[config.mk]
export PLATFORM = asap7
export DESIGN_NAME = vrot_pipe
export DESIGN_NICKNAME = d
export VERILOG_FILES = /design/src/rtl/vrot_pkg.sv /design/src/rtl/vrot_lane.sv /design/src/rtl/vrot_pipe.sv
export SDC_FILE = /design/constraint.sdc
export NUM_CORES = 2
export LEC_CHECK = 0
export BUFFER_PORTS_ARGS = -buffer_cell BUFx3_ASAP7_75t_R
export CAP_MARGIN = 10
export CORE_MARGIN = 1.2
export CORE_UTILIZATION = 60
export CORNER = BC
export DETAILED_ROUTE_END_ITERATION = 6
export PLACE_DENSITY = 0.85
export RECOVER_POWER = 100
export SLEW_MARGIN = 20
export SYNTH_ARGS = -nofsm -noshare
export SYNTH_HDL_FRONTEND = slang
export SYNTH_SLANG_ARGS = --single-unit
[constraint.sdc]
# times in ps, capacitances in fF
create_clock -name clk -period 380 [get_ports clk]
set_clock_uncertainty 10 [all_clocks]
set_input_delay 19 -clock clk [delete_from_list [all_inputs] [get_ports clk]]
set_output_delay 19 -clock clk [all_outputs]
set_load 2 [all_outputs]
[src/rtl/vrot_pkg.sv]
// Shared types and helpers for the vector rotate/shift pipeline.
package vrot_pkg;

  typedef enum logic [2:0] {
    ROTL = 3'd0,
    ROTR = 3'd1,
    SHL  = 3'd2,
    SHR  = 3'd3,
    SRA  = 3'd4
  } vrot_op_e;

  function automatic int amt_width(input int ew);
    return $clog2(ew);
  endfunction

  localparam int DEFAULT_EW    = 32;
  localparam int DEFAULT_AMT_W = amt_width(DEFAULT_EW);

endpackage

[src/rtl/vrot_lane.sv]
// One element of the rotate/shift datapath; purely combinational.
module vrot_lane
  import vrot_pkg::*;
#(
  parameter int EW = 32,
  parameter int AW = amt_width(EW)
) (
  input  logic [EW-1:0] x,
  input  logic [AW-1:0] a,
  input  logic [2:0]    op,
  input  logic          en,
  output logic [EW-1:0] y
);

  logic [2*EW-1:0] lsh;
  logic [2*EW-1:0] rsh;

  // Shifting the doubled word gives rotate in one half and plain shift in
  // the other, so no shift-by-(EW-a) term is needed and a = 0 falls out as x.
  always_comb begin
    lsh = {x, x} << a;
    rsh = {x, x} >> a;
    y   = x;
    if (en) begin
      case (op)
        ROTL:    y = lsh[2*EW-1:EW];
        ROTR:    y = rsh[EW-1:0];
        SHL:     y = lsh[EW-1:0];
        SHR:     y = rsh[2*EW-1:EW];
        SRA:     y = $unsigned($signed(x) >>> a);
        default: y = x;
      endcase
    end
  end

endmodule

[src/rtl/vrot_pipe.sv]
// Pipelined vector rotate/shift unit: lane datapath ahead of stage 1,
// optional plain register stage 2, valid/ready handshake on both sides.
module vrot_pipe
  import vrot_pkg::*;
#(
  parameter int LANES  = 4,
  parameter int EW     = 32,
  parameter int STAGES = 2
) (
  input  logic                clk,
  input  logic                rst,
  input  logic                in_valid,
  output logic                in_ready,
  input  logic [2:0]          in_op,
  input  logic                in_scalar,
  input  logic [LANES-1:0]    in_mask,
  input  logic [LANES*EW-1:0] in_data,
  input  logic [LANES*EW-1:0] in_amt,
  output logic                out_valid,
  input  logic                out_ready,
  output logic [LANES*EW-1:0] out_data
);

  localparam int AW = amt_width(EW);
  localparam int W  = LANES * EW;

  logic [W-1:0] lane_y;
  logic         unused_amt_bits;

  // Only the low AW bits of each amount field matter.
  assign unused_amt_bits = ^in_amt;

  for (genvar i = 0; i < LANES; i++) begin : g_lane
    logic [AW-1:0] amt;
    assign amt = in_scalar ? in_amt[AW-1:0] : in_amt[i*EW +: AW];

    vrot_lane #(.EW(EW), .AW(AW)) u_lane (
      .x  (in_data[i*EW +: EW]),
      .a  (amt),
      .op (in_op),
      .en (in_mask[i]),
      .y  (lane_y[i*EW +: EW])
    );
  end

  logic         s1_load;
  logic         s1_valid_q, s1_valid_d;
  logic [W-1:0] s1_data_q, s1_data_d;

  assign in_ready = s1_load && !rst;

  always_comb begin
    s1_valid_d = s1_valid_q;
    s1_data_d  = s1_data_q;
    if (s1_load) begin
      s1_valid_d = in_valid;
      if (in_valid) s1_data_d = lane_y;
    end
  end

  always_ff @(posedge clk) begin
    if (rst) begin
      s1_valid_q <= 1'b0;
      s1_data_q  <= '0;
    end else begin
      s1_valid_q <= s1_valid_d;
      s1_data_q  <= s1_data_d;
    end
  end

  if (STAGES == 2) begin : g_two
    logic         s2_load;
    logic         s2_valid_q, s2_valid_d;
    logic [W-1:0] s2_data_q, s2_data_d;

    // A stage accepts when empty or when the stage after it moves.
    assign s2_load = !s2_valid_q || out_ready;
    assign s1_load = !s1_valid_q || s2_load;

    always_comb begin
      s2_valid_d = s2_valid_q;
      s2_data_d  = s2_data_q;
      if (s2_load) begin
        s2_valid_d = s1_valid_q;
        if (s1_valid_q) s2_data_d = s1_data_q;
      end
    end

    always_ff @(posedge clk) begin
      if (rst) begin
        s2_valid_q <= 1'b0;
        s2_data_q  <= '0;
      end else begin
        s2_valid_q <= s2_valid_d;
        s2_data_q  <= s2_data_d;
      end
    end

    assign out_valid = s2_valid_q;
    assign out_data  = s2_data_q;
  end else begin : g_one
    assign s1_load   = !s1_valid_q || out_ready;
    assign out_valid = s1_valid_q;
    assign out_data  = s1_data_q;
  end

endmodule

# Yosys cells after proc, flatten, opt, wreduce, memory -nomap -nowiden
# Cells that the tools add are included.
# totals
reg_bits	258
in_bits	268
output_inout_bits	130
word_cells	40
# classes
eq_ne	4
shifts	12
n_mux	11
reduce_logical	9
# op_table
cell	n
$pmux W32 S5	4
$shl A64 B5 Y64	4
$shr A64 B5 Y64	4
$mux W32	4
$sshr A32 B5 Y32	4
$mux W5	3
$eq A3 B2 Y1 const B	2
$reduce_and A2 Y1	2
$eq A3 B1 Y1 const B	1
$eq A3 B3 Y1 const B	1
$logic_not A1 Y1	3
$logic_not A3 Y1	1
$logic_or A1 B1 Y1	2
$logic_and A1 B1 Y1	1

# Depth between registers and ports, before layout
# depth
ltp_word	4
mapped_depth	13
depth_no_buf	9

# Hierarchy
# A second synthesis with hierarchy kept.
# unflattened
cells_unflattened	5051
hier_area_um2	538.221
# by_module_without_submodules
mod	n_inst	cells_per_inst	area_each_um2	seq_area_each_um2
vrot_lane	4	944	95.805	0.000
vrot_pipe	1	1275	155.000	75.233

# Worst setup path after synthesis
# OpenSTA, ideal clock, no wires.
# synth_path
kind	input to register
from	input in_amt[0]
to	register s1_data_q[61]
setup_time_ps	10.1
arrival_time_ps	272.9
required_time_ps	359.9
setup_slack_ps	87.0
stages	12
path_buffers	3
path_cell_list	BUFx6f > NAND2x2 > BUFx3 > BUFx3 > OA211x2 > AO21x1 > AO22x1 > OR4x1 > AO21x1 > OA211x2 > OR5x1 > OA211x2
# synth_between
elab_chain_cells	4
word_cells_on_any_way	6
classes_between	3 x shift; 3 x mux
# synth_lines
item	line_no	text
start, declared	vrot_pipe.sv:18	input logic [LANES*EW-1:0] in_amt,
$mux W5 (*)	vrot_pipe.sv:35	assign amt = in_scalar ? in_amt[AW-1:0] : in_amt[i*EW +: AW];
$sshr A32 B5 Y32 (tied with other cells)	vrot_lane.sv:30	SRA: y = $unsigned($signed(x) >>> a);
$pmux W32 S5 (*)	vrot_lane.sv:25	case (op)
$mux W32 (*)	vrot_lane.sv:24	if (en) begin
end signal, assigned	vrot_pipe.sv:67	s1_data_q <= s1_data_d;
end, declared	vrot_pipe.sv:48	logic [W-1:0] s1_data_q, s1_data_d;
# Every way passes the cells marked *; elsewhere a longest branch is shown, timed or not.
# A chain may end at the register's enable or synchronous reset.

# Final worst setup path
# layout_path
from	register g_two.s2_valid_q (netlist: out_valid)
to	register s1_data_q[83]
# layout_between
elab_chain_cells	4
# layout_lines
item	line_no	text
start, declared	vrot_pipe.sv:73	logic s2_valid_q, s2_valid_d;
start signal, assigned	vrot_pipe.sv:94	s2_valid_q <= s2_valid_d;
$logic_not A1 Y1	vrot_pipe.sv:77	assign s2_load = !s2_valid_q || out_ready;
$logic_or A1 B1 Y1	vrot_pipe.sv:77	
$logic_or A1 B1 Y1	vrot_pipe.sv:78	assign s1_load = !s1_valid_q || s2_load;
$reduce_and A2 Y1 (no line)	n/a	
# No other way between the ends.

==> run_results.csv <==
group,metric,value,unit
detailed_routing,routed_wl,17900,µm
timing,rsz0062_at_grt,"no",
detailed_routing,firstDrtPassIters,5,
worst_setup_path,cp.required,427,ps
grt,grt_use_total,19.9,%
timing,setup_slack,23.1,ps
grt,grt_pass1_wl,25200,µm
detailed_routing,ant_nets,0,
clock_network,cts_setup_buffers,0,
worst_setup_path,crit_fanout,29,
grt,grtUsagem2,43.5,%
worst_setup_path,crit_path_end_kind,"flip-flop",
final_layout,drive_above_1_share,53.6,%
grt,grt_max_degree,105,
floorplanning,dieArea,1010,µm²
placed_design,dp_slack,27.5,ps
pwr,power.leakage,341,nW
synthesis,syn_area,518,µm²
floorplanning,core-area,855,µm²
synthesis,yosysWarnings,1,
timing,tns,0,ps
detailed_routing,vias_per_cell,10.5,
timing,fin_crit_sh,93.9,%
timing,hold_viol_final,0,
clock_network,clkLatencyLatePin,67,ps
synthesis,postSynthCellCount,4497,
detailed_routing,wl_per_cell,3.58,µm
timing,slew_headroom,30.3,%
worst_setup_path,path_cells,"OR3x1, NAND2x1, BUFx2, AO22x1, BUFx2, OA21x2, BUFx2",
placed_design,place_congestion,0.735,
timing,fmax,2.80,GHz
synthesis,synth_fp_nets,4765,
worst_setup_path,startpoint_type,"flip-flop",
synthesis,syn_avg_cell_area,0.115,µm²
worst_setup_path,critPathMostFrequentCell,"BUFx2",
timing,finalCriticalPeriod,357,ps
synthesis,synth_cell_types,41,
job,cap_violations,0,
synthesis,ys_seq_area_share,14.5,%
timing,drv_slew,0,
worst_setup_path,slowest_delay,80,ps
clock_network,cts_sinks,258,
grt,grt_pass1_vias,42300,
final_layout,regArea,75.2,µm²
final_layout,syn2layout_area_growth,7.06,%
detailed_routing,drc,0,
pwr,powerDensity,8060,nW/µm²
timing,setup_viol,0,
clock_network,cts_tree,"done",
detailed_routing,drtIter0Drc,2381,
final_layout,fin_nets,4995,
worst_setup_path,cp.arrival,404,ps
timing,tightest_slew,223,ps
final_layout,final_util,64.8,%
final_layout,multiInputGateArea,392,µm²
detailed_routing,via_count,52300,
synthesis,yosys_register_bits,258,
floorplanning,initial_core_util,60.6,%
grt,grt_busiest_layer,"M2",
outcome,outcome,"finished clean",
grt,grt_overflow,0,
clock_network,cts.path.max_buffers,3,
clock_network,clk_pin_slew_worst_paths,17,ps
floorplanning,io_pins,398,
clock_network,htreeDepth,1,
min_path,hp-class,"input port to flip-flop",
clock_network,cts_root_buf,"BUFx8",
final_layout,antennaDiodeCount,0,
floorplanning,die_h,31.8,µm
floorplanning,rows,108,
grt,gr-usage-m3,37.5,%
clock_network,cts_buffers,15,
worst_setup_path,path_class,"flip-flop to flip-flop",
final_layout,n_fill_cell,4404,
worst_setup_path,cpMaxStageDelayCell,"NAND2x1",
grt,grt_use_m4,11.8,%
placed_design,dp_hpwl,13500,µm
floorplanning,chipWidth,31.8,µm
pwr,ir_drop,4260,µV
placed_design,io_buffers,289,
-- worst max-delay path, delay by kind of cell (launching register included) --
kind                   cells  cell delay [ps]
AO/OA/AOI/OAI              2               47
flip-flops                 1               45
buffers and inverters      3               91
AND/OR/NAND/NOR            2              126
-- per-layer routing --
metal	wire length (µm)	vias up
M1	-	17800
M2	4860	26600
M3	7970	6872
M4	4240	977
M5	761	78
M6	45	8
M7	29	-
-- sequential cells by signal, indices dropped and copies added, names as in the netlist --
| register | cells |
|---|---|
| out_valid | 1 |
| s1_data_q | 128 |
| out_data | 128 |
| s1_valid_q | 1 |
-- cell type report --
cell class,instances,share of cell area [%]
sequential,258,13.6
inverter,278,2.20
timing repair buffer,736,11.0
multi-input combinational,3438,70.7
tap,271,1.43
clock buffer,19,0.886
clock inverter,6,0.216
-- synthesized netlist by cell type (all sizes together) --
master,n,area (µm²)
OA211,794,92.6
AO21,576,50.4
BUF,523,38.7
OA21,378,38.6
OR3,317,27.7
INV,278,12.2
DFFHQN,258,75.2
AO211,224,52.3
AND2,168,14.8
NAND2,168,14.8
AND3,113,9.89
AO221,101,14.7
OA22,85,12.4
OR2,83,7.26
AO32,67,7.81
AOI21,59,6.88
NOR2,45,3.94
OAI21,44,5.13
AOI22,42,6.12
AO22,36,4.72
AOI211,35,6.12
OR4,28,2.86
OAI22,14,2.04
OA31,12,2.62
AND4,11,1.12
NOR3,7,1.12
AO31,6,1.40
AOI221,6,1.22
OA221,6,1.40
OR5,5,0.583
OA33,3,0.437
AO222,2,0.350
OA222,2,0.350
AO33,1,0.146
-- where the power goes --
part           switching, mW  total [mW]  internal, mW  leakage [nW]
clock                  0.396       0.771         0.375          5.46
combinational           1.32        2.53          1.21           293
sequential            0.0392        1.17          1.13          41.8
-- repair_timing --
item / in CTS / in global routing
gates resized for setup: 0 / 0
hold buffers: 294 / 0
hold endpoints to repair: 128 / 0
-- cell families after synthesis --
group	synth area share, %
simple gates	16.2
compound gates	59.4
flops	14.5
buf+inv	9.83
-- placed cells by master, fill, tap and decap left out, types with 5 or more instances in the layout --
cell type,synthesis,final
INVx1,277,275
DFFHQNx1,258,257
AO32x1,67,67
AO211x2,224,224
NOR2x1,45,45
OA31x2,12,12
OR2x2,83,83
BUFx16f,0,12
OAI22x1,14,14
AND3x1,113,112
AO21x1,575,568
OA221x2,6,6
OAI21x1,44,44
AO21x2,1,8
BUFx2,495,437
BUFx6f,3,54
AOI211x1,35,35
AND2x2,167,167
OA211x2,794,794
BUFx3,24,246
OR4x1,28,28
AO31x2,6,6
OR3x1,317,317
OA22x2,85,85
NOR3x1,7,7
NAND2x1,167,168
AOI22x1,42,42
AO22x1,36,36
OA21x2,378,378
AOI21x1,59,59
AND4x1,11,11
AO221x1,101,101
AOI221x1,6,6
OR5x1,5,5
-- per-stage QoR --
step           total power, mW  std cells  cell area, µm²  hold WS (ps)
2_1_floorplan             3.19       4497             518          12.7
3_3_place_gp              3.57       4687             529          27.1
3_5_place_dp              3.59       4687             529          27.4
4_1_cts                   4.40       5006             557         0.109
5_1_grt                   4.52       5006             554         0.953
6_report                  4.47       5006             554          1.87
-- path summary, 6_finish.rpt --
path | startpoint | endpoint | slack [ps] | depth (start not counted)
setup / recovery | out_valid | s1_data_q[83] | 23 | 7
hold / removal | in_data[112] | s1_data_q[112] | 2 | 5
setup reg to reg | out_valid | s1_data_q[83] | 23 | 7
hold reg to reg | s1_data_q[34] | s1_data_q[34] | 28 | 1
Power figures use the tool's default switching activity.
